===== src/rtl/sram_port_arbiter.sv =====
// Two-port arbiter for a 16-bit asynchronous SRAM. Each 32-bit access is
// split into two beats (upper halfword at the even address, then the lower
// halfword at +1), with a req/ack handshake towards both requesters.
// All SRAM pins are registered so strobes leave the chip glitch-free.
module sram_port_arbiter #(
    parameter int unsigned BEAT_CYCLES = 2,
    parameter bit          PRIO_DATA   = 1'b0
) (
    input  logic        clk,
    input  logic        reset,
    input  logic        req0,
    input  logic [31:0] addr0,
    output logic        ack0,
    input  logic        req1,
    input  logic        we1,
    input  logic [31:0] addr1,
    input  logic [31:0] wdata1,
    output logic        ack1,
    output logic [31:0] rdata,
    output logic [19:0] sram_adr,
    output logic [15:0] sram_dq_out,
    output logic        sram_dq_oe,
    input  logic [15:0] sram_dq_in,
    output logic        sram_ce_n,
    output logic        sram_oe_n,
    output logic        sram_we_n,
    output logic        sram_ub_n,
    output logic        sram_lb_n
);

    localparam int unsigned      CNT_W    = $clog2(BEAT_CYCLES);
    localparam logic [CNT_W-1:0] CNT_LAST = CNT_W'(BEAT_CYCLES - 1);

    typedef enum logic [1:0] {IDLE, BEAT0, BEAT1, DONE} state_t;

    // Control state
    state_t             state_q, state_d;
    logic [CNT_W-1:0]   cnt_q, cnt_d;
    logic               sel_q, sel_d;     // port being served
    logic               last_q, last_d;   // port served most recently
    logic               we_q, we_d;
    // Transaction data
    logic [18:0]        adr_q, adr_d;     // halfword-pair address, addr[20:2]
    logic [31:0]        wdata_q, wdata_d;
    logic [15:0]        hi_q, hi_d;       // upper read halfword from BEAT0
    logic [31:0]        rdata_q, rdata_d;
    // Registered pin/handshake outputs
    logic               ack0_q, ack0_d, ack1_q, ack1_d;
    logic [19:0]        sram_adr_q, sram_adr_d;
    logic [15:0]        dq_out_q, dq_out_d;
    logic               dq_oe_q, dq_oe_d;
    logic               ce_n_q, ce_n_d, oe_n_q, oe_n_d, we_n_q, we_n_d;
    logic               beat_act;
    logic               grant1;
    logic               unused_addr_bits;

    // Only addr[20:2] selects the halfword pair; the rest is don't-care.
    assign unused_addr_bits = ^{addr0[31:21], addr0[1:0], addr1[31:21], addr1[1:0]};

    // Port 1 wins when alone, on fixed priority, or when port 0 was served last.
    assign grant1 = req1 && (!req0 || PRIO_DATA || !last_q);

    // Next-state: arbitration, beat sequencing and read-data capture.
    always_comb begin
        state_d = state_q;
        cnt_d   = cnt_q;
        sel_d   = sel_q;
        last_d  = last_q;
        we_d    = we_q;
        adr_d   = adr_q;
        wdata_d = wdata_q;
        hi_d    = hi_q;
        rdata_d = rdata_q;
        unique case (state_q)
            IDLE: begin
                if (req0 || req1) begin
                    state_d = BEAT0;
                    cnt_d   = '0;
                    sel_d   = grant1;
                    we_d    = grant1 && we1;
                    adr_d   = grant1 ? addr1[20:2] : addr0[20:2];
                    wdata_d = grant1 ? wdata1 : wdata_q;
                end
            end
            BEAT0: begin
                if (cnt_q == CNT_LAST) begin
                    state_d = BEAT1;
                    cnt_d   = '0;
                    if (!we_q) hi_d = sram_dq_in;
                end else begin
                    cnt_d = cnt_q + CNT_W'(1);
                end
            end
            BEAT1: begin
                if (cnt_q == CNT_LAST) begin
                    state_d = DONE;
                    cnt_d   = '0;
                    last_d  = sel_q;
                    if (!we_q) rdata_d = {hi_q, sram_dq_in};
                end else begin
                    cnt_d = cnt_q + CNT_W'(1);
                end
            end
            DONE:    state_d = IDLE;
            default: state_d = IDLE;
        endcase
    end

    // Pin values for the cycle being entered, derived from the next state.
    always_comb begin
        beat_act   = (state_d == BEAT0) || (state_d == BEAT1);
        ack0_d     = (state_d == DONE) && !sel_d;
        ack1_d     = (state_d == DONE) && sel_d;
        ce_n_d     = !beat_act;
        oe_n_d     = !(beat_act && !we_d);
        dq_oe_d    = beat_act && we_d;
        // Write strobe stays high in the first cycle of a beat while the address settles.
        we_n_d     = !(beat_act && we_d && (cnt_d != '0));
        sram_adr_d = beat_act ? {adr_d, state_d == BEAT1} : sram_adr_q;
        dq_out_d   = dq_oe_d ? ((state_d == BEAT1) ? wdata_d[15:0] : wdata_d[31:16])
                             : dq_out_q;
    end

    // Control and output registers; reset aborts any access with pins idle.
    always_ff @(posedge clk or negedge reset) begin
        if (!reset) begin
            state_q    <= IDLE;
            cnt_q      <= '0;
            sel_q      <= 1'b0;
            last_q     <= 1'b1;
            we_q       <= 1'b0;
            rdata_q    <= '0;
            ack0_q     <= 1'b0;
            ack1_q     <= 1'b0;
            sram_adr_q <= '0;
            dq_out_q   <= '0;
            dq_oe_q    <= 1'b0;
            ce_n_q     <= 1'b1;
            oe_n_q     <= 1'b1;
            we_n_q     <= 1'b1;
        end else begin
            state_q    <= state_d;
            cnt_q      <= cnt_d;
            sel_q      <= sel_d;
            last_q     <= last_d;
            we_q       <= we_d;
            rdata_q    <= rdata_d;
            ack0_q     <= ack0_d;
            ack1_q     <= ack1_d;
            sram_adr_q <= sram_adr_d;
            dq_out_q   <= dq_out_d;
            dq_oe_q    <= dq_oe_d;
            ce_n_q     <= ce_n_d;
            oe_n_q     <= oe_n_d;
            we_n_q     <= we_n_d;
        end
    end

    // Transaction data registers need no reset; they are loaded before use.
    always_ff @(posedge clk) begin
        adr_q   <= adr_d;
        wdata_q <= wdata_d;
        hi_q    <= hi_d;
    end

    assign ack0        = ack0_q;
    assign ack1        = ack1_q;
    assign rdata       = rdata_q;
    assign sram_adr    = sram_adr_q;
    assign sram_dq_out = dq_out_q;
    assign sram_dq_oe  = dq_oe_q;
    assign sram_ce_n   = ce_n_q;
    assign sram_oe_n   = oe_n_q;
    assign sram_we_n   = we_n_q;
    assign sram_ub_n   = ce_n_q;
    assign sram_lb_n   = ce_n_q;

endmodule

===== config.mk =====
export PLATFORM = ihp-sg13g2
export DESIGN_NAME = sram_port_arbiter
export DESIGN_NICKNAME = d
export VERILOG_FILES = /design/src/rtl/sram_port_arbiter.sv
export SDC_FILE = /design/constraint.sdc
export NUM_CORES = 1
export LEC_CHECK = 0
export ABC_AREA = 1
export BUFFER_PORTS_ARGS = -buffer_cell sg13g2_buf_2
export CELL_PAD_IN_SITES_DETAIL_PLACEMENT = 1
export CELL_PAD_IN_SITES_GLOBAL_PLACEMENT = 1
export CORE_ASPECT_RATIO = 0.9
export CORE_MARGIN = 20
export CORE_UTILIZATION = 25
export CTS_CLUSTER_DIAMETER = 150
export DETAILED_ROUTE_END_ITERATION = 8
export HOLD_SLACK_MARGIN = 0.1
export PLACE_DENSITY = 0.62
export SYNTH_ARGS = -nofsm -noshare
export SYNTH_HDL_FRONTEND = slang
export SYNTH_SLANG_ARGS = --single-unit

===== constraint.sdc =====
create_clock -name clk -period 1.6 [get_ports clk]
set_input_delay 0.32 -clock clk [delete_from_list [all_inputs] [get_ports clk]]
set_output_delay 0.32 -clock clk [all_outputs]
set_load 0.01 [all_outputs]

==> reports/summary.md, run 1 <==
For the pin with the worst max-slew slack, the measured transition is 0.379 ns. For this design the total switching power over the nets is 0.00434 W. Total power for the finished layout comes to 0.0165 W.

Routability-driven placement finished with a final weighted congestion of 0.538. Synthesis handed over a netlist of 733 instances. The most common cell after layout, fill and taps aside is nand2_1. The Metal3 track utilization from global routing was 0.0974; the leakage power figure was 1960 nW. In this run the power density over the cells is 1060 nW/um^2. The run gives 0.0563 as the total routing usage reported by global routing. The run finished, with violations left. Timing analysis after detailed placement gives a worst setup slack of 0.126 ns. The combinational share of power was 0.253; the proportion of layout cells with a drive suffix above 1 was 0.236. The period utilization works out to 0.847. After detailed routing, the number of vias per cell comes to 4.94. Along the worst path, the maximum fanout reaches 8. The endpoint identified for the worst register-to-register timing path is sram_dq_out[12]. After clock tree synthesis, the flow added hold-fix buffers numbering 0. The run gives 161 as the DRC violation total after the first TritonRoute iteration. In this run the cell area of the synthesized design comes to 11900 um^2. In this run the vertical extent of the chip is 247 um.

For the layout filler cell count, the log shows 3388. Once layout is complete, the cells apart from fillers number 1057. For flop-to-flop paths, the worst setup slack is 0.24 ns.

The fraction of power spent switching nets was 0.262; the distinct cell type count after synthesis was 22. For the part of the Yosys area used for sequential elements, the log shows 0.604. The logs give 0 for the initial antenna violation count and 0.849 for the headroom to the max-slew limit. The tools report the wire length of the first global-routing pass as 42.6 mm. The startpoint of the lowest-slack register-to-register path is state_q[0].

For the number of global-route vias before repair, the log shows 6020. The worst setup path is captured at a flop. The max-fanout violation count was 1; the placeable core area was 46900 um^2. The repair_antennas step left the layout with diodes totalling 0. The final reports fail on max-fanout violations. Instance count along the most critical hold path: 3.

After clock tree synthesis, the clock-pin slew on the worst setup and hold paths is 0.03 ns. At the worst endpoint, the arrival time is 1.60 ns. The tools report the routing usage on Metal2 as 0.131. The mean cell area of the mapped netlist works out to 16.3 um^2. The xor/xnor share of the synthesized area is 0, and the required time at the endpoint of the critical path is 1.85 ns. The logs give 995 for the number of placed instances with taps included and 17 for the maximum number of pins on one net before global-route repair.

Summed over all layers, the routed wires come to 27.8 mm. After detailed routing, the average wire length per cell comes to 26.3 um. For the final setup violation count, the log shows 0.

The layout overhead on the synthesized area was 31.0%; the smallest setup slack after layout was 0.244 ns. The initial cell density of the core is 0.254. The worst register-to-register path has a depth of 10. The min-delay analysis places its worst path in the category in2reg. The clock latency reported for the late side of the worst-skew pair was 0.37 ns; the clock tree buffer depth was 3. The internal power of the cells totals 0.0122 W. For the remaining antenna violation count after routing, the log shows 0. The number of setup buffers added after CTS is 0. The pre-antenna-repair detailed-routing pass consisted of 4 iterations.

The post-route cell area is 15600 um^2, and the minimum clock period is 1.36 ns. For the warning count from the yosys run, the log shows 1. The clock network fraction of total power is 0.265, and the total of flip-flops plus latches after synthesis is 147.

Startpoint of the worst hold path: addr1[3]. The post-placement cell area was 14000 um^2. VDD sags by at most 17.6 mV. Across the routed clock network, the largest skew measured is 0.00501 ns. Setup repair after global routing left no endpoint under its margin.

The critical path is of the reg2reg type. The tools report the final count of hold timing violations as 0. The count of clock tree sinks was 147. In the layout the commonest cells are nand2_1, buf_2, dfrbpq_1. The number of ports placed on the die boundary is 193.

The number of port buffers is 166. The mux cell area share after synthesis was 0.0243; the number of CTS-inserted buffers was 49. The complex-gate fraction of the synthesized area was 0.0594; the total number of tap cells was 0.

The maximum clock frequency is 738 MHz, and the simple-gate area share of the yosys netlist is 0.219. The tree is rooted in a buf_8. The run gives 0.482 as the part of the total power dissipated in sequential elements. The floorplan has 54 rows. The logs give 0 for the Metal4 usage in global routing and 0 for the number of max-capacitance violations reported. Once detailed placement completed, the half-perimeter wirelength came to 21.9 mm.

Once the clock tree was built, the resizer swapped 0 gates to a different size. Summed over all failing endpoints, the final setup total negative slack is 0 ns. The tools report the launching element type of the critical path as a flop. The die covers 66800 um^2.

CTS built an H-tree with a depth of 5. The run gives 0 as the total count of max-transition violations in the final report. Detailed routing inserted a total of 5224 vias.

The tools report the destination of the worst hold path as adr_q[1]. Measured along the x axis, the die boundary spans 270 um. The run gives 1163 as the net count reported at finish.

By area, the combinational part of the netlist is dominated by simple AND/OR/NAND/NOR gates. After detailed routing, the number of remaining DRC violations is 0. TritonCTS built the clock tree. The run gives 0 as the residual overflow from global routing. The global routing stage identified its most utilized layer as Metal2.
## area by class of cell
class	instances	area (um^2)	share of cell area
tie	67	486	0.0311
clock inverter	13	70.8	0.00453
sequential	147	7200	0.461
multi-input combinational	426	3600	0.231
timing repair buffer	241	2110	0.135
clock buffer	49	1500	0.0963
inverter	114	635	0.0407
## worst max path at each step
stage / from / end / slack (ns) / cells past startpoint
finish: state_q[0] / sram_dq_out[12] / 0.24 / 10
global route: state_q[1] / sram_adr[11] / 0.03 / 9
CTS: state_q[1] / sram_dq_out[12] / 0.21 / 9
detailed placement: req0 / sram_dq_out[11] / 0.13 / 11
global placement: req0 / sram_dq_out[11] / 0.14 / 11
floorplan: state_q[1] / sram_dq_out[14] / 0.48 / 13
## power by group through the flow
stage / clock [W] / combinational, W / sequential (W)
after floorplan: 0 / 0.00254 / 0.00805
after global placement: 0 / 0.00421 / 0.00801
after detailed placement: 0 / 0.00432 / 0.00802
after CTS: 0.00444 / 0.00434 / 0.00800
after global routing: 0.00463 / 0.00486 / 0.00811
final: 0.00438 / 0.00419 / 0.00796
## synthesized netlist by cell type (all sizes together)
master | count | area share
nor2 | 29 | 0.019
tiehi | 1 | 0.00061
nor2b | 3 | 0.0023
nand3 | 55 | 0.042
inv | 114 | 0.053
nor3 | 2 | 0.0015
o21ai | 33 | 0.025
dfrbpq | 147 | 0.60
mux2 | 16 | 0.024
nand2 | 228 | 0.14
nand2b | 16 | 0.012
a21o | 1 | 0.0011
buf | 45 | 0.040
a21oi | 43 | 0.033
## layer usage
metal | up-vias | wire length, um
Metal2 | 2275 | 14700
Metal5 | - | 0
Metal4 | 0 | 70
Metal1 | 2937 | -
Metal3 | 12 | 13100
## kinds of logic after synthesis
logic type             Yosys count
and+or+nand+nor                333
AOI/OAI and AO/OA               77
other                            1
muxes                           16
buffers and inverters          159
DFF                            147
## registers in the layout, summed over array words and instances (netlist names), 2 cells and up
register	flops
state_q	2
adr_q	19
rdata	32
sram_adr	20
sram_dq_out	16
wdata_q	32
hi_q	16
## worst max-delay path, stage by stage (launching register included)
cell	delay (ns)
dfrbpq_1	0.21
inv_1	0.09
nor2_2	0.09
nand2_1	0.07
nand2_1	0.10
nor2b_1	0.18
buf_1	0.16
buf_2	0.17
nand2_1	0.07
nand3_1	0.05
nand2_1	0.05
## metrics by stage
stage,hold WS (ns),util
6_report,0.152,0.333
3_5_place_dp,0.261,0.299
2_1_floorplan,0.232,-
3_3_place_gp,0.263,0.299
4_1_cts,0.122,0.333
5_1_grt,0.123,0.333
(Power assumes the default switching activity.)
==> run 2, diff against run 1 <==
Settings changed: PLACE_DENSITY 0.62 to 0.64.
Clock period 1.6 ns to 1.23 ns, I/O delays scaled along.
==> run 2 against run 1 <==
The run still ends with max-fanout violations unresolved. Total power increased by 36%. Global-route usage is 0.13 points higher. Cell count grew 8.8%. Register-to-register slack worse by 0.18 ns. Critical path depth grew 1. Maximum frequency is 17% higher. Combinational power is 55% higher. Die area is the same. Clock skew is 0.0020 ns higher. Design area grew 8.8%. Clock power grew 29%.
==> reports/summary.md, run 2 (synthesized netlist as in run 1, its figures left out) <==
The final wirelength was 29.0 mm (was 27.8 mm). The launching element type of the critical path is a flop (unchanged). The flow ran to the end, but the final reports show violations. The layout overhead on the synthesized area is 42.4% (was 31.0%), and the count of cells along the worst register-to-register path is 11 (was 10). Commonest cells after routing, fill and taps aside: nand2_1, buf_2, dfrbpq_1 (unchanged). The number of port buffers was 166 (unchanged).

For the total iterations of the first detailed-routing run, the log shows 4 (unchanged). Initial cell density of the core: 0.254 (unchanged). The run gives 3 (unchanged) as the clock tree buffer depth. For the routability congestion estimate, the log shows 0.549 (was 0.538). The most common cell after layout, fill and taps aside was nand2_1 (unchanged). The final setup violation count is 0 (unchanged). Final count of hold timing violations: 0 (unchanged).

The class of the worst hold path is in2reg (unchanged). The root buffer selected by CTS was buf_8 (unchanged). The average via count per standard cell works out to 4.82 (was 4.94). The startpoint of the worst hold path was addr1[20] (was addr1[3]).

Type of the worst setup path: reg2reg (unchanged). The vertical die dimension works out to 247 um (unchanged). The leakage power figure is 1890 nW (was 1960 nW). Setup repair after global routing could not meet its margin everywhere. The total power of the final layout is 0.0225 W (was 0.0165 W). Placement row count: 54 (unchanged). Critical path endpoint category: a flop (unchanged). Destination of the worst hold path: adr_q[18] (was adr_q[1]). The routed length per instance is 25.2 um (was 26.3 um), and the proportion of layout cells with a drive suffix above 1 is 0.257 (was 0.236). TritonCTS built the clock tree. The run gives 1150 (was 1057) as the count of non-filler cells in the finished layout. For the number of design rule violations left after detail routing, the log shows 0 (unchanged).

Total count of max-transition violations in the final report: 0 (unchanged). The worst-path maximum fanout is 7 (was 8), and the count of clock tree sinks is 147 (unchanged). The run gives 1.47 ns (was 1.85 ns) as the required time at the endpoint of the critical path.

The instance count along the most critical hold path is 3 (unchanged). For the total number of vias, the log shows 5541 (was 5224). The run gives 860 MHz (was 738 MHz) as the maximum clock frequency. The period utilization came out at 0.946 (was 0.847). The number of placed instances with taps included is 1046 (was 995).

The worst supply voltage drop on vdd was 94.3 mV (was 17.6 mV). For the number of CTS-inserted buffers, the log shows 49 (unchanged). The worst path arrival time was 1.41 ns (was 1.60 ns); the headroom to the max-slew limit was 0.905 (was 0.849). The tools report the worst flop-to-flop path endpoint as sram_dq_out[0] (was sram_dq_out[12]). The tools report the DRC violation total after the first TritonRoute iteration as 157 (was 161).

The clock input transition at the sequential cells of the worst setup and hold paths works out to 0.03 ns (about the same). The initial antenna violation count came out at 0 (unchanged). The run gives 1256 (was 1163) as the net count reported at finish. Slew at the pin with the worst max-slew slack: 0.238 ns (was 0.379 ns). The power density relative to cell area came out at 1330 nW/um^2 (was 1060 nW/um^2).

The placeable core area is 46900 um^2 (unchanged), and the overall die width is 270 um (unchanged). The tools report the H-tree depth as 5 (unchanged). The logs give 0.00706 ns (was 0.00501 ns) for the worst-case clock skew and 1 (unchanged) for the max-fanout violation count. The maximum number of pins on one net before global-route repair came out at 17 (unchanged). Final antenna diode count: 0 (unchanged).

For the worst setup slack for register-to-register paths, the log shows 0.07 ns (was 0.24 ns). Violated checks: max-fanout violations (unchanged). The remaining antenna violation count after routing is 0 (unchanged), and the number of global-route vias before repair is 6313 (was 6020). The tools report the residual overflow from global routing as 0 (unchanged). Floorplan die area: 66800 um^2 (unchanged). Half-perimeter wire length of the detailed placement result: 22.3 mm (was 21.9 mm). Startpoint of the lowest-slack register-to-register path: state_q[0] (unchanged). For the wire length of the first global-routing pass, the log shows 43.9 mm (was 42.6 mm).

The logs give 0.37 ns (about the same) for the clock latency reported for the late side of the worst-skew pair and 193 (unchanged) for the number of ports placed on the die boundary. The tools report the total routing usage reported by global routing as 0.0576 (was 0.0563). The number of max-capacitance violations reported was 0 (unchanged); the minimum clock period was 1.16 ns (was 1.36 ns). The total number of tap cells was 0 (unchanged).
-- run 2: changes by cell type in the layout (fill, tap and decap cells not counted), sizes merged --
| cell | before | now |
|---|---|---|
| dlygate4sd3 | 0 | 34 |
| buf | 290 | 349 |
-- run 2: repair_timing --
action | 4_1_cts | 5_1_grt
setup endpoints to repair | 20 | 38
setup buffers | 1 | 7
hold endpoints to repair | 50 | 0
resized for setup | 1 | 14
cloned | 0 | 0
pin swaps | 1 | 7
hold buffers | 34 | 0
-- run 2: area by class of cell --
class / instances / area, um^2
Clock buffer: 49 / 1500
Clock inverter: 13 / 70.8
Fill cell: 3363 / 30000
Inverter: 114 / 639
Multi-Input combinational cell: 426 / 3610
Sequential cell: 147 / 7200
Tie cell: 67 / 486
Timing Repair Buffer: 334 / 3460
-- run 2: stage by stage --
stage	worst slack, ns	util	TNS (ns)	area, um^2	hold WS (ns)
2_1_floorplan	0.111	-	0	12400	0.232
3_3_place_gp	-0.0665	0.314	-0.656	14700	0.243
3_5_place_dp	-0.0744	0.314	-1.12	14700	0.249
4_1_cts	0.000658	0.360	0	16900	0.103
5_1_grt	-0.0565	0.362	-0.400	17000	0.109
6_report	0.0668	0.362	0	17000	0.118
-- run 2: metal layers --
layer / track usage / routed length [um]
Metal5: 0 / 0
Metal4: 0 / 171
Metal3: 0.0951 / 13000
Metal2: 0.140 / 15800
-- run 2: critical path, stage by stage (launching register included) --
cell and delay (ns):
dfrbpq_2 0.20, nor2_2 0.11, nand3_1 0.13, buf_2 0.12
nor2_2 0.06, nor2b_2 0.04, nor2_2 0.06, buf_8 0.10
inv_8 0.04, buf_8 0.08, nand2_1 0.04, nand2_1 0.06
-- run 2: worst max-delay path by stage --
stage          cells past startpoint  slack [ns]        from         endpoint
6_report                          11        0.07  state_q[0]   sram_dq_out[0]
3_3_place_gp                       9       -0.07        req1   sram_dq_out[3]
5_1_grt                           10       -0.06  state_q[0]   sram_dq_out[0]
2_1_floorplan                     13        0.11  state_q[1]  sram_dq_out[14]
3_5_place_dp                       9       -0.07        req1   sram_dq_out[7]
4_1_cts                            8      0.0007  state_q[1]     sram_adr[16]
-- run 2: power breakdown --
part	switching [W]	internal (W)
Clock	0.00175	0.00389
Sequential	0.000635	0.00974
Combinational	0.00346	0.00305
==> run 3, diff against run 2 <==
Settings changed: PLACE_DENSITY 0.64 to 0.62.
Clock period 1.23 ns to 1.5 ns, I/O delays scaled along.
==> run 3 against run 2 <==
The flow still finishes with violations (max-fanout violations). Worst setup slack better by 0.096 ns. Design area is 7.7% lower. Clock skew is 0.0033 ns lower. Sequential share of layout area is 3.5 points higher. Global-route usage is 0.21 points lower. Utilization is 2.8 points lower. Via count is 6.0% lower. Combinational power is 30% lower. First-iteration DRC count is 1.9% higher.
==> reports/summary.md, run 3 (synthesized netlist as in run 1, its figures left out) <==
The run gives 147 (unchanged) as the count of clock tree sinks. The startpoint of the lowest-slack register-to-register path is state_q[1] (was state_q[0]). The slew at the pin with the worst max-slew slack works out to 0.230 ns (was 0.238 ns). The flow ran to the end, but the final reports show violations. The tools report the number of global-route vias before repair as 5995 (was 6313). The power density relative to cell area is 1130 nW/um^2 (was 1330 nW/um^2), and the switching power of the nets is 0.00460 W (was 0.00585 W). The class of the worst hold path is in2reg (unchanged).

Combinational share of power: 0.257 (was 0.289). For the part of the total power dissipated in sequential elements, the log shows 0.481 (was 0.460). The internal power of the cells is 0.0131 W (was 0.0167 W). For the total count of max-transition violations in the final report, the log shows 0 (unchanged).

The tools report the total number of vias as 5210 (was 5541). Critical path endpoint category: a flop (unchanged). The clock latency reported for the late side of the worst-skew pair is 0.37 ns (about the same), and the sum of Metal3 wire segment lengths after detailed routing is 13.0 mm (about the same). The root buffer selected by CTS is buf_8 (unchanged).

The launching element type of the critical path was a flop (unchanged). The start point of the critical path was state_q[1] (was state_q[0]). The total iterations of the first detailed-routing run was 4 (unchanged); the worst setup slack for register-to-register paths was 0.16 ns (was 0.07 ns). Maximum number of pins on one net before global-route repair: 17 (unchanged). The worst flop-to-flop path endpoint was sram_dq_out[2] (was sram_dq_out[0]). The area taken by flip-flops and latches was 7200 um^2 (about the same). The tools report the startpoint of the worst hold path as sram_dq_in[11] (was addr1[20]). Number of ports placed on the die boundary: 193 (unchanged). For the total routing usage reported by global routing, the log shows 0.0555 (was 0.0576). The aggregate negative setup slack came out at 0 ns (unchanged). Most common cell after layout, fill and taps aside: nand2_1 (unchanged). The proportion of layout cells with a drive suffix above 1 came out at 0.242 (was 0.257). The overall die width is 270 um (unchanged), and the final hold slack is 0.135 ns (was 0.118 ns). The fraction of power spent switching nets is 0.260 (about the same), and the clock input transition at the sequential cells of the worst setup and hold paths is 0.03 ns (about the same). The half-perimeter wire length of the detailed placement result is 21.8 mm (was 22.3 mm). The initial antenna violation count came out at 0 (unchanged). The wire length on Metal2 came out at 14.6 mm (was 15.8 mm).

The remaining antenna violation count after routing was 0 (unchanged). Layout overhead on the synthesized area: 31.5% (was 42.4%). The vertical die dimension was 247 um (unchanged); the final antenna diode count was 0 (unchanged). The type of the worst setup path was reg2reg (unchanged). The run gives 3394 (was 3363) as the layout filler cell count. The count of cells along the worst register-to-register path is 9 (was 11), and the placeable core area is 46900 um^2 (unchanged). The placement row count was 54 (unchanged); the worst-path maximum fanout was 8 (was 7). The number of port buffers is 166 (unchanged), and the routed length per instance is 26.2 um (was 25.2 um). The routability congestion estimate is 0.541 (was 0.549), and the headroom to the max-slew limit is 0.908 (was 0.905).

The instance count along the most critical hold path is 3 (unchanged), and the period utilization is 0.891 (was 0.946). The logs give 0 (unchanged) for the residual overflow from global routing and 0 (unchanged) for the number of max-capacitance violations reported. DRC violation total after the first TritonRoute iteration: 160 (was 157). The tools report the max-fanout violation count as 1 (unchanged). Commonest cells after routing, fill and taps aside: nand2_1, buf_2, dfrbpq_1 (unchanged). The net count reported at finish was 1163 (was 1256). The final setup violation count is 0 (unchanged), and the leakage power figure is 1960 nW (was 1890 nW). Number of cells upsized or downsized after cts: 0 (was 1). The worst-case clock skew is 0.00373 ns (was 0.00706 ns).

The maximum clock frequency is 748 MHz (was 860 MHz). The H-tree depth was 5 (unchanged); the number of design rule violations left after detail routing was 0 (unchanged). The run gives 0.254 (unchanged) as the initial cell density of the core. TritonCTS built the clock tree. The required time at the endpoint of the critical path is 1.74 ns (was 1.47 ns), and the worst supply voltage drop on vdd is 18.9 mV (was 94.3 mV). The run gives 0 (unchanged) as the final count of hold timing violations.

Setup repair after global routing left no endpoint under its margin. Destination of the worst hold path: rdata[11] (was adr_q[18]). The number of CTS-inserted buffers is 49 (unchanged), and the final wirelength is 27.7 mm (was 29.0 mm). The clock tree buffer depth was 3 (unchanged).

The wire length of the first global-routing pass was 42.1 mm (was 43.9 mm); the area occupied by multi-input gates was 3600 um^2 (was 3610 um^2). The clock network fraction of total power was 0.262 (was 0.250); the average via count per standard cell was 4.93 (was 4.82). The minimum clock period is 1.34 ns (was 1.16 ns), and the floorplan die area is 66800 um^2 (unchanged). The wire length on Metal4 came out at 54 um (was 171 um).

The highest metal layer with signal wires is Metal4 (unchanged). The total number of tap cells is 0 (unchanged). Violated checks: max-fanout violations (unchanged). The worst path arrival time is 1.58 ns (was 1.41 ns).
## run 3: power groups by stage
stage	sequential [W]	clock [W]	combinational, W
after floorplan	0.00859	0	0.00271
after global placement	0.00855	0	0.00456
after detailed placement	0.00855	0	0.00467
after CTS	0.00854	0.00471	0.00468
after global routing	0.00866	0.00491	0.00520
final	0.00850	0.00462	0.00454
## run 3: through the flow
| step | power, W | util | instances | worst slack (ns) | area (um^2) |
|---|---|---|---|---|---|
| final | 0.0177 | 0.334 | 1057 | 0.163 | 15700 |
| after global routing | 0.0188 | 0.334 | 1057 | 0.0120 | 15700 |
| after CTS | 0.0179 | 0.334 | 1055 | 0.0410 | 15700 |
| after detailed placement | 0.0132 | 0.300 | 993 | 0.0511 | 14100 |
| after global placement | 0.0131 | 0.300 | 993 | 0.0461 | 14100 |
| after floorplan | 0.0113 | - | 799 | 0.381 | 12400 |
## run 3: worst max-delay path: stages (launching register included)
cell      delay (ns)
dfrbpq_1        0.24
nor2_2          0.15
nand3_1         0.16
buf_2           0.16
buf_1           0.16
nand2_1         0.06
nand2_1         0.07
nand2_1         0.05
nand3_1         0.12
nand2_1         0.05
## run 3: worst max path at each step
stage          slack [ns]         endpoint
2_1_floorplan        0.38  sram_dq_out[14]
3_3_place_gp         0.05     sram_adr[16]
3_5_place_dp         0.05     sram_adr[16]
4_1_cts              0.04     sram_adr[15]
5_1_grt              0.01   sram_dq_out[4]
6_report             0.16   sram_dq_out[2]
## run 3: layer usage
metal	vias up	GRT usage
Metal1	2935	-
Metal2	2267	0.129
Metal3	8	0.0961
Metal4	0	0
Metal5	-	0
## run 3: final cells by class
cell class / instances / share of cell area
clock buffers: 49 / 0.0959
clock inverters: 13 / 0.00451
inverters: 114 / 0.0405
multi-input cells: 426 / 0.230
flip-flops and latches: 147 / 0.459
tie cells: 67 / 0.0310
repair buffers: 241 / 0.139
## run 3: repair_timing
action	in CTS	in global routing
endpoints found under the setup margin	0	30
hold buffers	0	0
setup buffers	0	2
